## config.mk

```make
export PLATFORM = asap7
export DESIGN_NAME = hdlc_rx_deframer
export DESIGN_NICKNAME = d
export VERILOG_FILES = /design/src/rtl/hdlc_pkg.sv /design/src/rtl/hdlc_ones_detector.sv /design/src/rtl/hdlc_rx_deframer.sv
export SDC_FILE = /design/constraint.sdc
export NUM_CORES = 1
export LEC_CHECK = 0
export ABC_AREA = 1
export BUFFER_PORTS_ARGS = -buffer_cell BUFx2_ASAP7_75t_R
export CAP_MARGIN = 40
export CORE_MARGIN = 1
export CORE_UTILIZATION = 35
export CORNER = TC
export DETAILED_ROUTE_END_ITERATION = 10
export SLEW_MARGIN = 20
export SYNTH_ARGS = -nofsm -noshare
export SYNTH_HDL_FRONTEND = slang
export SYNTH_SLANG_ARGS = --single-unit
```

## constraint.sdc

```tcl
# times in ps, capacitances in fF
create_clock -name clk -period 740 [get_ports clk]
set_input_delay 74 -clock clk [delete_from_list [all_inputs] [get_ports clk]]
set_output_delay 74 -clock clk [all_outputs]
set_load 5 [all_outputs]
```

## src/rtl/hdlc_pkg.sv

```systemverilog
// Shared definitions for the HDLC receive path: ones-run detector state indices,
// the one-hot state vector type and the receive mode encoding.
package hdlc_pkg;

    localparam int unsigned S0_IDX     = 0;
    localparam int unsigned S1_IDX     = 1;
    localparam int unsigned S2_IDX     = 2;
    localparam int unsigned S3_IDX     = 3;
    localparam int unsigned S4_IDX     = 4;
    localparam int unsigned S5_IDX     = 5;
    localparam int unsigned S6_IDX     = 6;
    localparam int unsigned ERR_IDX    = 7;
    localparam int unsigned DISC_IDX   = 8;
    localparam int unsigned FLAG_IDX   = 9;
    localparam int unsigned NUM_STATES = 10;

    typedef logic [NUM_STATES-1:0] state_t;

    localparam state_t RESET_STATE = state_t'(1) << S0_IDX;

    localparam logic [7:0] FLAG_BYTE = 8'h7E;

    typedef enum logic {HUNT, FRAME} mode_t;

endpackage

```

## src/rtl/hdlc_ones_detector.sv

```systemverilog
// One-hot ones-run detector: tracks consecutive ones on the serial line and
// classifies each valid bit as stuffed, flag, abort or ordinary data.
module hdlc_ones_detector
    import hdlc_pkg::*;
(
    input  logic clk,
    input  logic rst_n,
    input  logic clr,
    input  logic bit_valid,
    input  logic bit_in,
    output logic flag,
    output logic abort_ev,
    output logic accepted
);

    state_t state;
    state_t next_state;
    logic   stuffed;

    always_comb begin
        next_state = '0;
        if (bit_in) begin
            next_state[S1_IDX]  = state[S0_IDX] | state[DISC_IDX] | state[FLAG_IDX];
            next_state[S2_IDX]  = state[S1_IDX];
            next_state[S3_IDX]  = state[S2_IDX];
            next_state[S4_IDX]  = state[S3_IDX];
            next_state[S5_IDX]  = state[S4_IDX];
            next_state[S6_IDX]  = state[S5_IDX];
            next_state[ERR_IDX] = state[S6_IDX] | state[ERR_IDX];
        end else begin
            next_state[DISC_IDX] = state[S5_IDX];
            next_state[FLAG_IDX] = state[S6_IDX];
            next_state[S0_IDX]   = ~(state[S5_IDX] | state[S6_IDX]);
        end
    end

    // ERR self-loop is an ordinary bit; only the S6 -> ERR edge is an abort.
    assign stuffed  = bit_valid & next_state[DISC_IDX];
    assign flag     = bit_valid & next_state[FLAG_IDX];
    assign abort_ev = bit_valid & bit_in & state[S6_IDX];
    assign accepted = bit_valid & ~(stuffed | flag | abort_ev);

    always_ff @(posedge clk or negedge rst_n) begin
        if (!rst_n) begin
            state <= RESET_STATE;
        end else if (clr) begin
            state <= RESET_STATE;
        end else if (bit_valid) begin
            state <= next_state;
        end
    end

endmodule

```

## src/rtl/hdlc_rx_deframer.sv

```systemverilog
// HDLC receive deframer: flag hunt, zero-unstuffing, LSB-first byte assembly
// and byte delivery with sof/eof marks, abort and frame error reporting.
module hdlc_rx_deframer
    import hdlc_pkg::*;
#(
    parameter int unsigned MAX_BYTES = 64,
    parameter int unsigned LEN_W     = 7
) (
    input  logic             clk,
    input  logic             rst_n,
    input  logic             clr,
    input  logic             bit_valid,
    input  logic             bit_in,
    output logic             byte_valid,
    output logic [7:0]       byte_data,
    output logic             sof,
    output logic             eof,
    output logic [LEN_W-1:0] frame_len,
    output logic             abort,
    output logic             frame_err,
    output logic             in_frame
);

    localparam logic [LEN_W-1:0] MAX_LEN = LEN_W'(MAX_BYTES);

    mode_t            mode;
    logic             flag;
    logic             abort_ev;
    logic             accepted;
    logic [6:0]       dl;
    logic [2:0]       dl_cnt;
    logic [7:0]       asm_sr;
    logic [2:0]       asm_cnt;
    logic [7:0]       pend_byte;
    logic             pend_valid;
    logic             sent_any;
    logic [LEN_W-1:0] byte_cnt;
    logic             take;
    logic             byte_done;
    logic             len_err;
    logic             flush;

    hdlc_ones_detector u_det (
        .clk       (clk),
        .rst_n     (rst_n),
        .clr       (clr),
        .bit_valid (bit_valid),
        .bit_in    (bit_in),
        .flag      (flag),
        .abort_ev  (abort_ev),
        .accepted  (accepted)
    );

    // The 7-bit delay line holds back the leading 0111111 of a closing flag so
    // those bits never reach the assembler.
    assign take      = accepted & (mode == FRAME) & ~clr;
    assign byte_done = take & (dl_cnt == 3'd7) & (asm_cnt == 3'd7);
    assign len_err   = byte_done & (byte_cnt == MAX_LEN);
    assign flush     = clr | flag | abort_ev | len_err;
    assign in_frame  = (mode == FRAME);

    always_ff @(posedge clk or negedge rst_n) begin
        if (!rst_n) begin
            dl         <= '0;
            dl_cnt     <= '0;
            asm_sr     <= '0;
            asm_cnt    <= '0;
            pend_byte  <= '0;
            pend_valid <= 1'b0;
            sent_any   <= 1'b0;
            byte_cnt   <= '0;
        end else if (flush) begin
            dl_cnt     <= '0;
            asm_cnt    <= '0;
            pend_valid <= 1'b0;
            sent_any   <= 1'b0;
            byte_cnt   <= '0;
        end else if (take) begin
            dl <= {bit_in, dl[6:1]};
            if (dl_cnt != 3'd7) begin
                dl_cnt <= dl_cnt + 3'd1;
            end else begin
                asm_sr  <= {dl[0], asm_sr[7:1]};
                asm_cnt <= asm_cnt + 3'd1;
                if (asm_cnt == 3'd7) begin
                    pend_byte  <= {dl[0], asm_sr[7:1]};
                    pend_valid <= 1'b1;
                    byte_cnt   <= byte_cnt + LEN_W'(1);
                    if (pend_valid) sent_any <= 1'b1;
                end
            end
        end
    end

    always_ff @(posedge clk or negedge rst_n) begin
        if (!rst_n) begin
            mode       <= HUNT;
            byte_valid <= 1'b0;
            byte_data  <= '0;
            sof        <= 1'b0;
            eof        <= 1'b0;
            frame_len  <= '0;
            abort      <= 1'b0;
            frame_err  <= 1'b0;
        end else begin
            byte_valid <= 1'b0;
            sof        <= 1'b0;
            eof        <= 1'b0;
            abort      <= 1'b0;
            frame_err  <= 1'b0;
            if (clr) begin
                mode      <= HUNT;
                byte_data <= '0;
                frame_len <= '0;
            end else if (bit_valid) begin
                if (mode == HUNT) begin
                    if (flag) mode <= FRAME;
                end else if (abort_ev) begin
                    abort <= 1'b1;
                    mode  <= HUNT;
                end else if (flag) begin
                    if (asm_cnt != 3'd0) begin
                        frame_err <= 1'b1;
                    end else if (pend_valid) begin
                        byte_valid <= 1'b1;
                        byte_data  <= pend_byte;
                        sof        <= ~sent_any;
                        eof        <= 1'b1;
                        frame_len  <= (byte_cnt > MAX_LEN) ? MAX_LEN : byte_cnt;
                    end
                end else if (byte_done) begin
                    if (len_err) begin
                        frame_err <= 1'b1;
                        mode      <= HUNT;
                    end else if (pend_valid) begin
                        byte_valid <= 1'b1;
                        byte_data  <= pend_byte;
                        sof        <= ~sent_any;
                    end
                end
            end
        end
    end

endmodule
```

## asap7_excerpts/config.mk

```make
# From asap7/config.mk (excerpt)
# The design's config.mk overrides what is set with ?=.
export DONT_USE_CELLS          = *x1p*_ASAP7* *xp*_ASAP7*
export DONT_USE_CELLS          += SDF* ICG*
export MIN_ROUTING_LAYER       ?= M2
export MIN_CLK_ROUTING_LAYER   ?= M4
export MAX_ROUTING_LAYER       ?= M7
```

## asap7_excerpts/tech.lef

```lef
# From asap7/lef/asap7_tech_1x_201209.lef (excerpt)
LAYER M1
  TYPE ROUTING ;
  DIRECTION VERTICAL ;
  PITCH 0.036 ;
  WIDTH 0.018 ;
END M1
LAYER M2
  TYPE ROUTING ;
  DIRECTION HORIZONTAL ;
  WIDTH 0.018 ;
  PITCH 0.045 0.036 ;
END M2
LAYER M3
  TYPE ROUTING ;
  DIRECTION VERTICAL ;
  PITCH 0.036 ;
  WIDTH 0.018 ;
END M3
LAYER M4
  TYPE ROUTING ;
  DIRECTION HORIZONTAL ;
  PITCH 0.048 ;
  WIDTH 0.024 ;
END M4
LAYER M5
  TYPE ROUTING ;
  DIRECTION VERTICAL ;
  PITCH 0.048 ;
  WIDTH 0.024 ;
END M5
LAYER M6
  TYPE ROUTING ;
  DIRECTION HORIZONTAL ;
  PITCH 0.064 ;
  WIDTH 0.032 ;
END M6
LAYER M7
  TYPE ROUTING ;
  DIRECTION VERTICAL ;
  PITCH 0.064 ;
  WIDTH 0.032 ;
  TYPE ROUTING ;
  DIRECTION VERTICAL ;
END M7
# From asap7/lef/asap7sc7p5t_28_R_1x_220121a.lef (excerpt)
SITE asap7sc7p5t
  CLASS CORE ;
  SIZE 0.054 BY 0.270 ;
END asap7sc7p5t
```

## asap7_excerpts/setRC.tcl

```tcl
# From asap7/setRC.tcl (excerpt)
# Resistance in kohm and capacitance in fF, per um of wire. Final timing uses extracted values instead.
set_layer_rc -layer M2 -resistance 4.62311E-02 -capacitance 1.84542E-01
set_layer_rc -layer M3 -resistance 3.63251E-02 -capacitance 1.53955E-01
set_layer_rc -layer M4 -resistance 2.03083E-02 -capacitance 1.89434E-01
set_layer_rc -layer M5 -resistance 1.93005E-02 -capacitance 1.71593E-01
set_layer_rc -layer M6 -resistance 1.18619E-02 -capacitance 1.76146E-01
set_layer_rc -layer M7 -resistance 1.25311E-02 -capacitance 1.47030E-01
set_wire_rc -signal -resistance 3.23151E-02 -capacitance 1.73323E-01
set_wire_rc -clock -resistance 5.13971E-02 -capacitance 1.44549E-01
```

## asap7_excerpts/cells.lib

```liberty
/* Excerpt of the cell library that the flow read, with its values unchanged. Cells: for some kinds
   of gate, the type with the most instances after synthesis of the first run. It also covers part
   of the worst setup path after synthesis of the first run. Some of that path's arcs have their
   delay table, with only the index points near the path's slews and loads. Further tables are
   examples, with their first few index points only. All files have the units and conditions of the
   first. Everything else is left out. */
/* asap7/lib/NLDM/asap7sc7p5t_INVBUF_RVT_TT_nldm_220122.lib.gz */
library (asap7sc7p5t_INVBUF_RVT_TT_nldm_211120) {
  delay_model : table_lookup;
  capacitive_load_unit (1,ff);
  leakage_power_unit : "1pW";
  time_unit : "1ps";
  voltage_unit : "1V";
  nom_temperature : 25;
  nom_voltage : 0.7;
  operating_conditions (PVT_0P7V_25C) {
    process : 1;
    temperature : 25;
    voltage : 0.7;
  }
  lu_table_template (delay_template_7x7_x1) {
    variable_1 : input_net_transition;
    variable_2 : total_output_net_capacitance;
  }
  cell (BUFx12f_ASAP7_75t_R) {
    area : 0.26244;
    pin (Y) {
      direction : output;
      function : "A";
      timing () {
        related_pin : "A";
        timing_sense : positive_unate;
        timing_type : combinational;
        cell_rise (delay_template_7x7_x1) {
          index_1 ("20, 40");
          index_2 ("11.52, 23.04, 46.08");
          values ( \
            "22.7676, 27.2723, 35.6106", \
            "27.7024, 32.2982, 40.6709" \
          );
        }
      }
    }
    pin (A) {
      direction : input;
      capacitance : 2.34288;
    }
  }
  cell (INVx1_ASAP7_75t_R) {
    area : 0.04374;
    leakage_power () {
      value : 51.1588;
    }
    pin (Y) {
      direction : output;
      function : "!A";
    }
    pin (A) {
      direction : input;
      capacitance : 0.619928;
    }
  }
}
/* asap7/lib/NLDM/asap7sc7p5t_OA_RVT_TT_nldm_211120.lib.gz */
library (asap7sc7p5t_OA_RVT_TT_nldm_211120) {
  lu_table_template (delay_template_7x7_x1) {
    variable_1 : input_net_transition;
    variable_2 : total_output_net_capacitance;
  }
  cell (OAI21x1_ASAP7_75t_R) {
    area : 0.11664;
    pin (Y) {
      direction : output;
      function : "(!A1 * !A2) + (!B)";
      timing () {
        related_pin : "A2";
        timing_sense : negative_unate;
        timing_type : combinational;
        cell_fall (delay_template_7x7_x1) {
          index_1 ("10, 20, 40");
          index_2 ("2.88, 5.76");
          values ( \
            "15.4091, 23.6117", \
            "17.8524, 26.0543", \
            "21.9755, 30.9006" \
          );
        }
      }
    }
    pin (A1) {
      direction : input;
      capacitance : 1.1124;
    }
    pin (A2) {
      direction : input;
      capacitance : 0.952497;
    }
    pin (B) {
      direction : input;
      capacitance : 1.25069;
    }
  }
}
/* asap7/lib/NLDM/asap7sc7p5t_SEQ_RVT_TT_nldm_220123.lib */
library (asap7sc7p5t_SEQ_RVT_TT_nldm_220123) {
  power_lut_template (passive_power_template_7x1) {
    variable_1 : input_transition_time;
  }
  cell (DFFASRHQNx1_ASAP7_75t_R) {
    area : 0.37908;
    leakage_power () {
      value : 288.555;
    }
    pin (QN) {
      direction : output;
      function : "IQN";
    }
    pin (CLK) {
      direction : input;
      capacitance : 0.462899;
      internal_power () {
        when : "(!D * !RESETN * !SETN * !QN)";
        rise_power (passive_power_template_7x1) {
          index_1 ("5, 10, 20");
          values ( \
            "0.267014, 0.264108, 0.259228" \
          );
        }
      }
    }
    pin (D) {
      direction : input;
      capacitance : 0.561679;
    }
    pin (RESETN) {
      direction : input;
      capacitance : 0.73979;
    }
    pin (SETN) {
      direction : input;
      capacitance : 1.07945;
    }
    ff (IQN,IQNN) {
      clear : "!SETN";
      clocked_on : "CLK";
      next_state : "!D";
      preset : "!RESETN";
    }
  }
}
/* asap7/lib/NLDM/asap7sc7p5t_SIMPLE_RVT_TT_nldm_211120.lib.gz */
library (asap7sc7p5t_SIMPLE_RVT_TT_nldm_211120) {
  lu_table_template (delay_template_7x7_x1) {
    variable_1 : input_net_transition;
    variable_2 : total_output_net_capacitance;
  }
  power_lut_template (power_template_7x7_x1) {
    variable_1 : input_transition_time;
    variable_2 : total_output_net_capacitance;
  }
  cell (NAND2x1_ASAP7_75t_R) {
    area : 0.08748;
    leakage_power () {
      value : 91.2355;
    }
    pin (Y) {
      direction : output;
      function : "(!A) + (!B)";
      internal_power () {
        related_pin : "B";
        rise_power (power_template_7x7_x1) {
          index_1 ("5, 10, 20");
          index_2 ("0.72, 1.44");
          values ( \
            "0.193895, 0.201608", \
            "0.186267, 0.19231", \
            "0.178721, 0.183319" \
          );
        }
      }
    }
    pin (A) {
      direction : input;
      capacitance : 0.990183;
    }
    pin (B) {
      direction : input;
      capacitance : 0.990331;
    }
  }
  cell (NAND2x2_ASAP7_75t_R) {
    area : 0.1458;
    pin (Y) {
      direction : output;
      function : "(!A) + (!B)";
      timing () {
        related_pin : "B";
        timing_sense : negative_unate;
        timing_type : combinational;
        cell_fall (delay_template_7x7_x1) {
          index_1 ("10, 20");
          index_2 ("1.44, 2.88");
          values ( \
            "8.28015, 10.4692", \
            "10.3667, 13.2746" \
          );
        }
      }
    }
    pin (A) {
      direction : input;
      capacitance : 1.92205;
    }
    pin (B) {
      direction : input;
      capacitance : 2.03952;
    }
  }
  cell (NOR2x1_ASAP7_75t_R) {
    area : 0.08748;
    leakage_power () {
      value : 82.0628;
    }
    pin (Y) {
      direction : output;
      function : "(!A * !B)";
      timing () {
        related_pin : "A";
        timing_sense : negative_unate;
        timing_type : combinational;
        cell_fall (delay_template_7x7_x1) {
          index_1 ("20, 40, 80, 160");
          index_2 ("1.44, 2.88");
          values ( \
            "16.4268, 21.2972", \
            "21.9899, 28.065", \
            "29.4085, 37.7984", \
            "39.8485, 51.2644" \
          );
        }
      }
    }
    pin (A) {
      direction : input;
      capacitance : 1.00136;
    }
    pin (B) {
      direction : input;
      capacitance : 1.01718;
    }
  }
}
```

==> Yosys cells after proc, flatten, opt, wreduce, memory -nomap -nowiden <==
Cells that the tools add are included.
{ "op_classes": {"add_sub_neg": 3, "n_lt_le_gt_ge": 1, "eq_ne": 9, "mux": 84, "bitwise_logic": 25, "n_reduce_logical": 19} }
{ "ops": {"columns": ["cell", "n"], "rows": [
  ["7-bit 2-to-1 mux", 13],
  ["8-bit 2-to-1 mux", 9],
  ["1-bit 2-to-1 mux", 53],
  ["10-bit 2-to-1 mux", 2],
  ["3-bit 2-to-1 mux", 6],
  ["2-bit nonzero test", 8],
  ["6-bit AND reduction", 2],
  ["1-bit AND", 10],
  ["3-bit inequality test, second input constant", 3],
  ["1-bit OR", 9],
  ["4-bit AND reduction", 2],
  ["7-bit by 1-bit adder with 7-bit output, second input constant", 1],
  ["7-bit == test, second input constant", 1],
  ["7-bit greater-than comparator, second input constant", 1],
  ["3-bit by 1-bit adder with 3-bit output, second input constant", 2],
  ["3-bit == test, second input constant", 2],
  ["2-bit inequality test, second input constant", 3],
  ["1-bit NOT", 6],
  ["2-bit AND reduction", 3],
  ["3-bit AND reduction", 2],
  ["3-bit nonzero test", 2],
  ["2-bit 2-to-1 mux", 1]
]} }
{ "totals": {"ff_bits": 69, "in_bits": 5, "output_inout_bits": 21, "elab_cells": 158} }

==> Logic depth before layout (Yosys ltp) <==
Gate-level depths: netlist of the first run.
{ "logic_depth": {"ltp_word": 18, "ltp_mapped": 9, "depth_no_buf": 9} }

==> Modules after synthesis <==
Synthesis of the first run repeated with hierarchy kept, for this count alone.
{ "unflattened": {"hier_cells": 343, "hier_area_um2": 51.322} }
{ "modules_own_cells": {"columns": ["module", "instances", "cells_per_inst", "area_per_inst_um2", "seq_area_each_um2"], "rows": [
  ["hdlc_rx_deframer", 1, 293, 44.192, 21.987],
  ["hdlc_ones_detector", 1, 50, 7.130, 3.412]
]} }

==> Worst setup path before layout of the first run <==
Ideal clock, no wire load.
{ "synth_path": {"kind": "register to register", "from": "register mode (netlist: in_frame)", "to": "register dl[0]", "setup_time_ps": 28.6, "t_arrival_ps": 257.1, "required_ps": 711.4, "setup_slack_ps": 454.3, "path_stages_with_launch": 10, "path_buffers": 1, "synth_period_minus_slack_ps": 285.7, "cell_sequence": "DFFASRHQNx1 NOR2x1 NAND2x1 NOR2x2 NAND2x2 OAI21x1 NOR2x2 BUFx12f NAND2x2 OAI21x1"} }
{ "synth_via": {"elab_chain_cells": 8} }
{ "synth_lines": {"columns": ["item", "line_no", "rtl"], "rows": [
  ["start: declaration", "hdlc_rx_deframer.sv:26", "mode_t mode;"],
  ["start signal: assignment", "hdlc_rx_deframer.sv:97", "mode <= HUNT;"],
  ["start signal: assignment", "hdlc_rx_deframer.sv:112", "mode <= HUNT;"],
  ["start signal: assignment", "hdlc_rx_deframer.sv:117", "if (flag) mode <= FRAME;"],
  ["1-bit AND * (2 in series)", "hdlc_rx_deframer.sv:56", "assign take = accepted & (mode == FRAME) & ~clr;"],
  ["1-bit AND (2 in series)", "hdlc_rx_deframer.sv:57", "assign byte_done = take & (dl_cnt == 3'd7) & (asm_cnt == 3'd7);"],
  ["1-bit AND", "hdlc_rx_deframer.sv:58", "assign len_err = byte_done & (byte_cnt == MAX_LEN);"],
  ["1-bit OR", "hdlc_rx_deframer.sv:59", "assign flush = clr | flag | abort_ev | len_err;"],
  ["1-bit NOT (no source line)", null, null],
  ["2-bit AND reduction (no source line) *", null, null],
  ["end signal: assignment", "hdlc_rx_deframer.sv:79", "dl <= {bit_in, dl[6:1]};"],
  ["end: declaration", "hdlc_rx_deframer.sv:30", "logic [6:0] dl;"]
]} }
Every way passes the cells marked *; elsewhere a longest branch is shown, timed or not.
A chain may end at the register's enable or synchronous reset.

==> Worst setup path after layout of the first run <==
{ "layout_path": {"from": "register mode (netlist: in_frame)", "to": "register dl[6]"} }
The elaborated chain is that of the path after synthesis.

==> Use of the excerpt's cells after synthesis of the first run <==
{ "synth_cells_by_type": {"columns": ["cell", "n", "area_um2"], "rows": [
  ["DFFASRHQNx1", 67, 25.398],
  ["INVx1", 61, 2.668],
  ["NAND2x1", 43, 3.762],
  ["NOR2x1", 34, 2.974],
  ["OAI21x1", 31, 3.616],
  ["NAND2x2", 7, 1.021],
  ["BUFx12f", 1, 0.262],
  ["types not in the excerpt (25)", 92, 10.089],
  ["total", 336, 49.791]
]} }

==> Worst setup path after synthesis of the first run, arc by arc <==
Ideal clock, no wire load.
{ "synth_launch": {"kind": "register to register", "launch_clk_at_ps": 0.0} }
{ "synth_arcs": {"columns": ["cell", "arc", "edge_in_out", "input_transition_ps", "output_load_fF", "arc_delay_ps", "t_out_ps"], "rows": [
  ["DFFASRHQNx1", "CLK->QN", "rise->rise", 0.0, 3.98, 68.7, 68.7],
  ["NOR2x1", "A->Y", "rise->fall", 48.5, 1.46, 23.7, 92.3],
  ["NAND2x1", "B->Y", "fall->rise", 24.2, 2.05, 20.6, 112.9],
  ["NOR2x2", "B->Y", "rise->fall", 29.4, 6.86, 24.9, 137.8],
  ["NAND2x2", "A->Y", "fall->rise", 32.3, 2.95, 22.9, 160.7],
  ["OAI21x1", "A2->Y", "rise->fall", 24.8, 4.89, 24.7, 185.4],
  ["NOR2x2", "B->Y", "fall->rise", 36.3, 6.30, 27.9, 213.3],
  ["BUFx12f", "A->Y", "rise->rise", 36.8, 12.78, 27.4, 240.7],
  ["NAND2x2", "B->Y", "rise->fall", 15.8, 1.25, 9.1, 249.8],
  ["OAI21x1", "B->Y", "fall->rise", 10.0, 0.56, 7.2, 257.1]
]} }
{ "synth_path_end": {"t_arrival_ps": 257.1, "required_ps": 711.4, "setup_slack_ps": 454.3} }

==> impl_metrics.env, run 1 <==
export IMPL_sw_frac_of_total_pct=30.7
export IMPL_skew_ps=4.19
export IMPL_outcome="finished clean"
export IMPL_clockBufferDepth=2
export IMPL_fp_dieArea_um2=194
export IMPL_crit_path_max_fanout=22
export IMPL_cpPeakStageDelay_ps=91
export IMPL_route_vias_total=3004
export IMPL_num_rows=43
export IMPL_fin_util_pct=42.1
export IMPL_port_buffer_count=25
export IMPL_core_um2=138
export IMPL_worstPathRequired_ps=794
export IMPL_drv_cap=0
export IMPL_synthXorXnorAreaFrac_pct=1.29
export IMPL_drcViolationCount=0
export IMPL_min_period_over_period_pct=57.5
export IMPL_rsz0062_at_grt="false"
export IMPL_start_util_pct=36.1
export IMPL_ys_seq_area_share_pct=51.0
export IMPL_worst_pin_slew_ps=209
export IMPL_ys_flop_type="DFFASRHQNx1"
export IMPL_postSynthCellCount=336
export IMPL_area_delta_synth_final_pct=16.7
export IMPL_grt_max_degree=27
export IMPL_cts_tree="done"
export IMPL_irDropWorstVdd_mv=0.948
export IMPL_cp_data_arrival_time_ps=480
export IMPL_power_uw=167
export IMPL_yosysWarningCount=1
export IMPL_ctsResizeCount=0
export IMPL_viasPerCell=5.79
export IMPL_synth_area_leader_cell="DFFASRHQNx1"
export IMPL_syn_area_um2=49.8
export IMPL_seq_area_um2=25.4
export IMPL_fin_nets=435
export IMPL_ant_nets=0
export IMPL_fp_dieH_um=13.9
export IMPL_synth_avg_cell_area_um2=0.148
export IMPL_synth_compound_area_share_pct=16.9
export IMPL_min_delay_path_class="input pin to async pin"
export IMPL_drt_total_wl_um=783
export IMPL_synth_top_cell_area_share_pct=51.0
export IMPL_cellLeakagePower_nw=38.4
export IMPL_power_frac_comb_pct=11.6
export IMPL_path_cells="NOR2x1, NAND2x1, NOR2x2, NAND2x2, OAI21x1, NOR2x2, NAND2x1, OAI21x1"
export IMPL_path_buf_inv=0
export IMPL_m3_length_um=380
export IMPL_start_kind="flop"
export IMPL_h_tree_depth=3
export IMPL_io_pins=26
export IMPL_max_freq_mhz=2350
export IMPL_first_pass_iters=2
export IMPL_power_density_mw_per_mm2=2870
export IMPL_synth_comb_area_leader="simple AND/OR/NAND/NOR gates"
export IMPL_cts_hold_fix_buffers=0
export IMPL_grt_pass1_wl_um=1330
export IMPL_pwr_share_seq_pct=43.9
export IMPL_dp_hpwl_um=584
export IMPL_num_fill_cells=699
export IMPL_fin_crit_ps=426
export IMPL_async_reset_ff_share_pct=100
export IMPL_setup_viol_count_final=0
export IMPL_critPathKind="flop to flop"
export IMPL_internal_power_uw=116
export IMPL_synth_simple_gate_area_share_pct=22.4
export IMPL_drt_m2_wl_um=335
export IMPL_multi_input_area_um2=20.2
export IMPL_clock_power_share_pct=44.5
export IMPL_die_width_um=13.9
export IMPL_finalSetupTns_ps=0
export IMPL_final_hold_viol_count=0
export IMPL_clkSinkCount=67
export IMPL_relSlewSlack_pct=34.7
export IMPL_synth_fa_ha_area_share_pct=0
export IMPL_netlist_top_cells_count="DFFASRHQNx1 (67), INVx1 (61), NAND2x1 (43)"
export IMPL_drt_wirelength_per_cell_um=1.51
export IMPL_crit_slowest_cell="OAI21x1"
export IMPL_crit_path_end_kind="flop"
export IMPL_ys_seq_elements=67
export IMPL_synth_top_cells_by_area="DFFASRHQNx1 (51%), NAND2x1 (7.6%), OAI21x1 (7.3%)"
export IMPL_postCtsSetupBuffers=0
export IMPL_drt_iter0_drc=59
export IMPL_power_switching_uw=51.3
export IMPL_diodes=0
export IMPL_drive_gt1_share_pct=17.3
export IMPL_slew_violations=0
export IMPL_route_m4_wl_um=49
export IMPL_grt_pass1_vias=2822
export IMPL_crit_family="simple AND/OR/NAND/NOR gates"
export IMPL_yosysMostFrequentCell="DFFASRHQNx1"
export IMPL_place_gp_congestion=0.513
export IMPL_path_clk_slew_ps=21
export IMPL_cts_root_buffer_cell="BUFx4"
export IMPL_clock_latency_ps=62
export IMPL_grt_usage_pct=5.39
export IMPL_numCtsBuffers=9
export IMPL_synth_cell_types=32
export IMPL_grt_overflow_total=0
-- sequential cells by signal (all words and copies together), names as in the netlist, 3 cells and up --
name	flops
asm_cnt	3
asm_sr	7
byte_cnt	7
byte_data	8
dl	7
dl_cnt	3
frame_len	7
pend_byte	8
u_det.state	9
-- cells by family after synthesis --
logic type	after synthesis
DFF	67
xor gates and xnor gates	4
other	1
AOI/OAI and AO/OA	72
buffers and inverters	75
and+or+nand+nor	117
-- layout by cell type (no fill, tap or decap), types with 7 or more instances in the layout --
master / count
NOR2x1: 34
AND3x1: 7
NAND2x1: 43
TIEHIx1: 67
OR3x1: 11
AND2x2: 7
INVx1: 61
NAND2x2: 7
BUFx2: 26
AO21x1: 11
OAI21x1: 31
BUFx4: 9
DFFASRHQNx1: 67
-- routing by layer --
layer  global-route usage (%)  part of all wire (%)  vias to the layer above
M4                       2.07                   6.3                       21
M3                       10.2                    49                      105
M5                       1.86                   2.2                        0
M2                       12.5                    43                     1704
M7                          0                     0                        -
M1                          -                     -                     1174
M6                          0                     0                        0
-- power groups by stage --
stage | Clock [mW] | Sequential, mW | Combinational, mW
after floorplan | 0 | 0.0752 | 0.0141
after global placement | 0 | 0.0753 | 0.0182
after detailed placement | 0 | 0.0753 | 0.0195
after CTS | 0.0759 | 0.0732 | 0.0195
after global routing | 0.0795 | 0.0732 | 0.0207
final | 0.0743 | 0.0732 | 0.0194
-- worst paths after layout --
kind / start / to / slack [ps] / cells after the start
min in group clk: bit_in / dl[6] / 49 / 3
max in group asynchronous: rst_n / sent_any / 624 / 4
min reg2reg: dl[2] / dl[2] / 56 / 1
max: in_frame / dl[6] / 314 / 8
min: rst_n / dl[3] / 24 / 2
max reg2reg: in_frame / dl[6] / 314 / 8
-- area by class of cell --
type / instances / share of cell area [%]
Multi-Input combinational cell: 193 / 34.8
Tie cell: 67 / 5.05
Timing Repair Buffer: 28 / 4.39
Inverter: 64 / 4.94
Tap cell: 86 / 4.32
Clock buffer: 13 / 2.66
Sequential cell: 67 / 43.7
Clock inverter: 1 / 0.151
-- worst reg2reg max path, stage delays in order, from the launching register on --
cell,delay [ps]
DFFASRHQNx1,81
NOR2x1,24
NAND2x1,19
NOR2x2,26
NAND2x2,19
OAI21x1,92
NOR2x2,99
NAND2x1,41
OAI21x1,17
-- metrics by stage --
step / hold slack [ps] / worst slack, ps / std cells / cell area, µm²
global route: 21.0 / 298 / 519 / 58.1
floorplan: 47.3 / 454 / 402 / 52.7
finish: 23.8 / 314 / 519 / 58.1
CTS: 23.1 / 321 / 519 / 58.1
global placement: 56.6 / 274 / 503 / 55.8
detailed placement: 56.8 / 265 / 505 / 56.5
(Power assumes the default switching activity.)
==> inputs of run 2 (changes only) <==
- ABC_AREA: 1 -> 0
- clock period: 740 -> 389 ps (I/O delays scaled with it)
==> impl_metrics.env, run 2 <==
export IMPL_skew_ps=4.30
export IMPL_synth_area_leader_cell="DFFASRHQNx1"
export IMPL_path_clk_slew_ps=21
export IMPL_r2r_start="in_frame"
export IMPL_synth_fa_ha_area_share_pct=0
export IMPL_final_hold_viol_count=0
export IMPL_fp_dieH_um=13.5
export IMPL_crit_path_max_fanout=10
export IMPL_ant_nets=0
export IMPL_ff2ff_setup_slack_ps=73
export IMPL_drt_iter0_drc=75
export IMPL_ctsResizeCount=0
export IMPL_min_period_over_period_pct=81.2
export IMPL_clockBufferDepth=2
export IMPL_cp_data_arrival_time_ps=360
export IMPL_area_delta_synth_final_pct=16.8
export IMPL_netlist_top_cells_count="DFFASRHQNx1 (67), INVx1 (43), AO21x1 (22)"
export IMPL_min_delay_path_class="input pin to flop"
export IMPL_place_gp_congestion=0.563
export IMPL_async_reset_ff_share_pct=100
export IMPL_ys_seq_area_share_pct=54.4
export IMPL_grt_overflow_total=0
export IMPL_die_width_um=13.5
export IMPL_setup_viol_count_final=0
export IMPL_ys_seq_elements=67
export IMPL_irDropWorstVdd_mv=1.77
export IMPL_synth_avg_cell_area_um2=0.156
export IMPL_power_frac_comb_pct=7.9
export IMPL_instances_no_fill=480
export IMPL_synth_simple_gate_area_share_pct=17.5
export IMPL_path_buf_inv=0
export IMPL_cellLeakagePower_nw=38.7
export IMPL_largest_register="u_det.state"
export IMPL_grt_max_degree=43
export IMPL_synth_top_cell_area_share_pct=54.4
export IMPL_synth_cell_types=31
export IMPL_m3_length_um=361
export IMPL_cpPeakStageDelay_ps=83
export IMPL_grt_usage_pct=5.42
export IMPL_yosysWarningCount=1
export IMPL_worstPathRequired_ps=433
export IMPL_synth_comb_area_leader="compound AO/OA/AOI/OAI gates"
export IMPL_syn_area_um2=46.7
export IMPL_power_switching_uw=87.5
export IMPL_sw_frac_of_total_pct=30.9
export IMPL_grt_pass1_wl_um=1240
export IMPL_fp_dieArea_um2=184
export IMPL_num_rows=42
export IMPL_route_vias_total=2864
export IMPL_fin_nets=398
export IMPL_pre_cts_ws_ps=73.2
export IMPL_io_pins=26
export IMPL_max_freq_mhz=3170
export IMPL_layout_setup_ws_ps=73.2
export IMPL_outcome="finished clean"
export IMPL_postSynthCellCount=300
export IMPL_drt_m2_wl_um=319
export IMPL_power_uw=284
export IMPL_start_kind="flop"
export IMPL_cp_depth=5
export IMPL_yosysMostFrequentCell="DFFASRHQNx1"
export IMPL_crit_family="simple AND/OR/NAND/NOR gates"
export IMPL_cts_tree="done"
export IMPL_fin_crit_ps=316
export IMPL_first_pass_iters=2
export IMPL_drt_wirelength_per_cell_um=1.56
export IMPL_viasPerCell=5.97
export IMPL_route_m4_wl_um=44
export IMPL_numCtsBuffers=9
export IMPL_grt_pass1_vias=2648
export IMPL_drv_cap=0
export IMPL_drcViolationCount=0
export IMPL_synthXorXnorAreaFrac_pct=0.687
export IMPL_power_density_mw_per_mm2=5200
export IMPL_fin_area_um2=54.5
export IMPL_worst_pin_slew_ps=136
export IMPL_port_buffer_count=25
export IMPL_critPathKind="flop to flop"
export IMPL_reg_top3="u_det.state: 9 flops, byte_data: 8 flops, pend_byte: 8 flops"
export IMPL_dp_hpwl_um=546
export IMPL_synth_top_cells_by_area="DFFASRHQNx1 (54%), AOI21x1 (4.5%), OA21x2 (4.4%)"
export IMPL_startpoint="in_frame"
export IMPL_path_cells="NOR2x1, AND4x1, OR2x2, AO21x1, OA211x2"
export IMPL_core_um2=130
export IMPL_crit_path_end_kind="flop"
export IMPL_dp_cells=465
export IMPL_h_tree_depth=3
export IMPL_clock_latency_ps=62
export IMPL_most_common_layout_cells="DFFASRHQNx1 (67), TIEHIx1 (67), INVx1 (43), BUFx2 (27), AO21x1 (22)"
export IMPL_dpl_cell_area_um2=52.9
export IMPL_r2r_end="byte_data[4]"
export IMPL_critPathCapture="byte_data[4]"
export IMPL_rr_worst_depth=5
export IMPL_synth_compound_area_share_pct=21.0
export IMPL_pwr_share_seq_pct=45.8
export IMPL_start_util_pct=35.8
export IMPL_clock_power_share_pct=46.3
export IMPL_finalSetupTns_ps=0
export IMPL_crit_slowest_cell="DFFASRHQNx1"
export IMPL_drive_gt1_share_pct=26.8
export IMPL_relSlewSlack_pct=57.4
export IMPL_ys_flop_type="DFFASRHQNx1"
export IMPL_rsz0062_at_grt="false"
export IMPL_slew_violations=0
export IMPL_internal_power_uw=196
export IMPL_diodes=0
export IMPL_largest_reg_flops=9
export IMPL_clkSinkCount=67
export IMPL_drt_total_wl_um=748
export IMPL_cts_root_buffer_cell="BUFx4"
## run 2: how the worst min path moves through the flow
stage / start / endpoint / slack, ps / depth (start not counted)
final: bit_in / abort / 6 / 2
after global routing: bit_in / abort / 3 / 2
after CTS: bit_in / abort / 3 / 2
after detailed placement: dl[2] / dl[2] / 58 / 1
after global placement: dl[3] / dl[3] / 57 / 1
after floorplan: rst_n / u_det.state[0] / 12 / 0
## run 2: worst register-to-register path: stages, from the launching register on
cell and delay [ps]:
DFFASRHQNx1 83, NOR2x1 40, AND4x1 70, OR2x2 52, AO21x1 28, OA211x2 26
## run 2: power groups by stage
stage / registers [mW] / clock network (mW) / logic, mW
2_1_floorplan: 0.133 / 0 / 0.0156
3_3_place_gp: 0.134 / 0 / 0.0221
3_5_place_dp: 0.134 / 0 / 0.0222
4_1_cts: 0.130 / 0.134 / 0.0225
5_1_grt: 0.130 / 0.141 / 0.0242
6_report: 0.130 / 0.131 / 0.0225
## run 2: per-stage QoR
step / hold slack [ps] / utilization, %
2_1_floorplan: 12.2 / -
3_3_place_gp: 56.7 / 40.6
3_5_place_dp: 57.5 / 40.6
4_1_cts: 2.77 / 41.8
5_1_grt: 2.64 / 41.8
6_report: 5.64 / 41.8
## run 2: cell type report
| cell class | instances | area [µm²] |
|---|---|---|
| sequential | 67 | 25.4 |
| tap | 84 | 2.45 |
| clock buffer | 12 | 1.34 |
| clock inverter | 2 | 0.146 |
| inverter | 44 | 1.94 |
| multi-input combinational | 177 | 18.3 |
| timing repair buffer | 27 | 1.98 |
| tie | 67 | 2.93 |
| fill | 657 | 75.9 |
## run 2: repair_timing
item / in CTS / in global routing
setup buffers: 0 / 0
setup endpoints to repair: 0 / 0
hold buffers: 1 / 0
endpoints found under the hold margin: 24 / 0
## run 2: cell families after synthesis
kind of cell | count (synthesis)
AO/OA/AOI/OAI | 89
XOR/XNOR | 2
buffers and inverters | 55
flip-flops | 67
other | 1
AND/OR/NAND/NOR | 86
## run 2: per-layer routing
layer / GRT usage [%] / share of wire (%) / up-vias
M5: 2.42 / 2.9 / 0
M1: - / - / 1115
M3: 10.2 / 48 / 93
M2: 12.2 / 43 / 1632
M6: 0 / 0 / 0
M4: 1.97 / 5.9 / 24
M7: 0 / 0 / -
==> inputs of run 3 (changes only) <==
- clock period: 389 -> 297 ps (I/O delays scaled with it)
==> impl_metrics.env, run 3 (same netlist as run 2, synthesis figures left out) <==
export IMPL_ant_nets=0
export IMPL_skew_ps=3.75
export IMPL_fp_dieH_um=13.5
export IMPL_fin_nets=422
export IMPL_critPathCapture="byte_data[3]"
export IMPL_r2r_start="asm_cnt[1]"
export IMPL_port_buffer_count=25
export IMPL_instances_no_fill=506
export IMPL_io_pins=26
export IMPL_largest_register="u_det.state"
export IMPL_cts_tree="done"
export IMPL_clkSinkCount=67
export IMPL_r2r_end="byte_data[3]"
export IMPL_drt_m2_wl_um=326
export IMPL_grt_pass1_wl_um=1310
export IMPL_core_um2=130
export IMPL_layout_setup_ws_ps=5.69
export IMPL_grt_max_degree=50
export IMPL_startpoint="asm_cnt[1]"
export IMPL_clockBufferDepth=2
export IMPL_min_period_over_period_pct=98.1
export IMPL_relSlewSlack_pct=68.3
export IMPL_critPathKind="flop to flop"
export IMPL_route_m4_wl_um=63
export IMPL_fin_hold_ws_ps=3.70
export IMPL_place_gp_congestion=0.564
export IMPL_route_vias_total=2987
export IMPL_die_width_um=13.5
export IMPL_crit_path_end_kind="flop"
export IMPL_start_util_pct=35.8
export IMPL_outcome="finished clean"
export IMPL_reg_top3="u_det.state: 9 flops, byte_data: 8 flops, pend_byte: 8 flops"
export IMPL_path_cells="AND3x1, OR4x1, OA211x2, NAND2x2, OA211x2"
export IMPL_grt_usage_pct=5.68
export IMPL_drcViolationCount=0
export IMPL_area_delta_synth_final_pct=22.1
export IMPL_fin_area_um2=57.0
export IMPL_num_fill_cells=659
export IMPL_finalSetupTns_ps=0
export IMPL_path_clk_slew_ps=22
export IMPL_worstPathRequired_ps=342
export IMPL_grt_overflow_total=0
export IMPL_drt_iter0_drc=56
export IMPL_irDropWorstVdd_mv=2.26
export IMPL_power_density_mw_per_mm2=7070
export IMPL_cellLeakagePower_nw=43.2
export IMPL_final_hold_viol_count=0
export IMPL_first_pass_iters=4
export IMPL_worst_pin_slew_ps=101
export IMPL_start_kind="flop"
export IMPL_num_rows=42
export IMPL_crit_top_cell="OA211x2"
export IMPL_cts_root_buffer_cell="BUFx4"
export IMPL_drt_total_wl_um=781
export IMPL_fin_crit_ps=291
export IMPL_slew_violations=0
export IMPL_diodes=0
export IMPL_numCtsBuffers=9
export IMPL_most_common_layout_cells="DFFASRHQNx1 (67), TIEHIx1 (67), INVx1 (43), BUFx2 (30), AO21x1 (22)"
export IMPL_largest_reg_flops=9
export IMPL_h_tree_depth=3
export IMPL_dpl_cell_area_um2=54.4
export IMPL_fp_dieArea_um2=184
export IMPL_grt_pass1_vias=2849
export IMPL_setup_viol_count_final=0
export IMPL_drt_wirelength_per_cell_um=1.54
export IMPL_ff2ff_setup_slack_ps=6
export IMPL_clock_latency_ps=62
export IMPL_cp_data_arrival_time_ps=336
export IMPL_crit_path_max_fanout=10
export IMPL_min_delay_path_class="input pin to async pin"
export IMPL_viasPerCell=5.90
export IMPL_max_freq_mhz=3430
export IMPL_drv_cap=0
export IMPL_power_uw=403
export IMPL_fin_util_pct=43.7
export IMPL_dp_hpwl_um=557
export IMPL_rr_worst_depth=5
export IMPL_drive_gt1_share_pct=31.3
export IMPL_dp_cells=481
export IMPL_crit_slowest_cell="DFFASRHQNx1"
export IMPL_cpPeakStageDelay_ps=79
export IMPL_m3_length_um=369
export IMPL_pre_cts_ws_ps=9.57
run 3: metal layers:
layer  part of all wire [%]  vias up  GRT usage [%]
M7                        0        -              0
M6                        0        0              0
M5                      2.8        0           2.35
M4                      8.1       21           2.12
M3                       47      122           10.9
M2                       42     1679           12.6
M1                        -     1165              -
run 3: worst min path at each step:
stage | start | to | slack [ps] | depth (start not counted)
2_1_floorplan | rst_n | u_det.state[0] | 3 | 0
3_3_place_gp | rst_n | u_det.state[2] | 46 | 1
3_5_place_dp | rst_n | u_det.state[2] | 46 | 1
4_1_cts | rst_n | u_det.state[0] | 2 | 4
5_1_grt | rst_n | u_det.state[0] | 0.6 | 4
6_report | rst_n | u_det.state[0] | 4 | 4
run 3: worst max-delay path, delay by kind of cell, from the launching register on:
family | cells | cell delay [ps]
DFF | 1 | 79
and+or+nand+nor | 3 | 103
AOI/OAI and AO/OA | 2 | 89
run 3: power by group:
group	total [mW]	leakage (nW)	switching [mW]	internal, mW
logic	0.0357	30.4	0.0251	0.0105
clock network	0.199	2.33	0.0930	0.106
registers	0.168	10.4	0.00137	0.167
total	0.403	43.2	0.119	0.283
run 3: final cells by class:
cell class	instances	area (µm²)	area share, %
clock buffer	13	1.65	2.89
clock inverter	3	0.219	0.384
inverter	44	1.94	3.40
multi-input combinational	177	18.3	32.1
sequential	67	25.4	44.6
tap	84	2.45	4.30
tie	67	2.93	5.14
timing repair buffer	51	4.08	7.16
run 3: repair_timing:
item,4_1_cts,5_1_grt
setup buffers,0,4
hold buffers,5,0
hold endpoints to repair,20,0
endpoints found under the setup margin,0,8
gates resized for setup,0,0
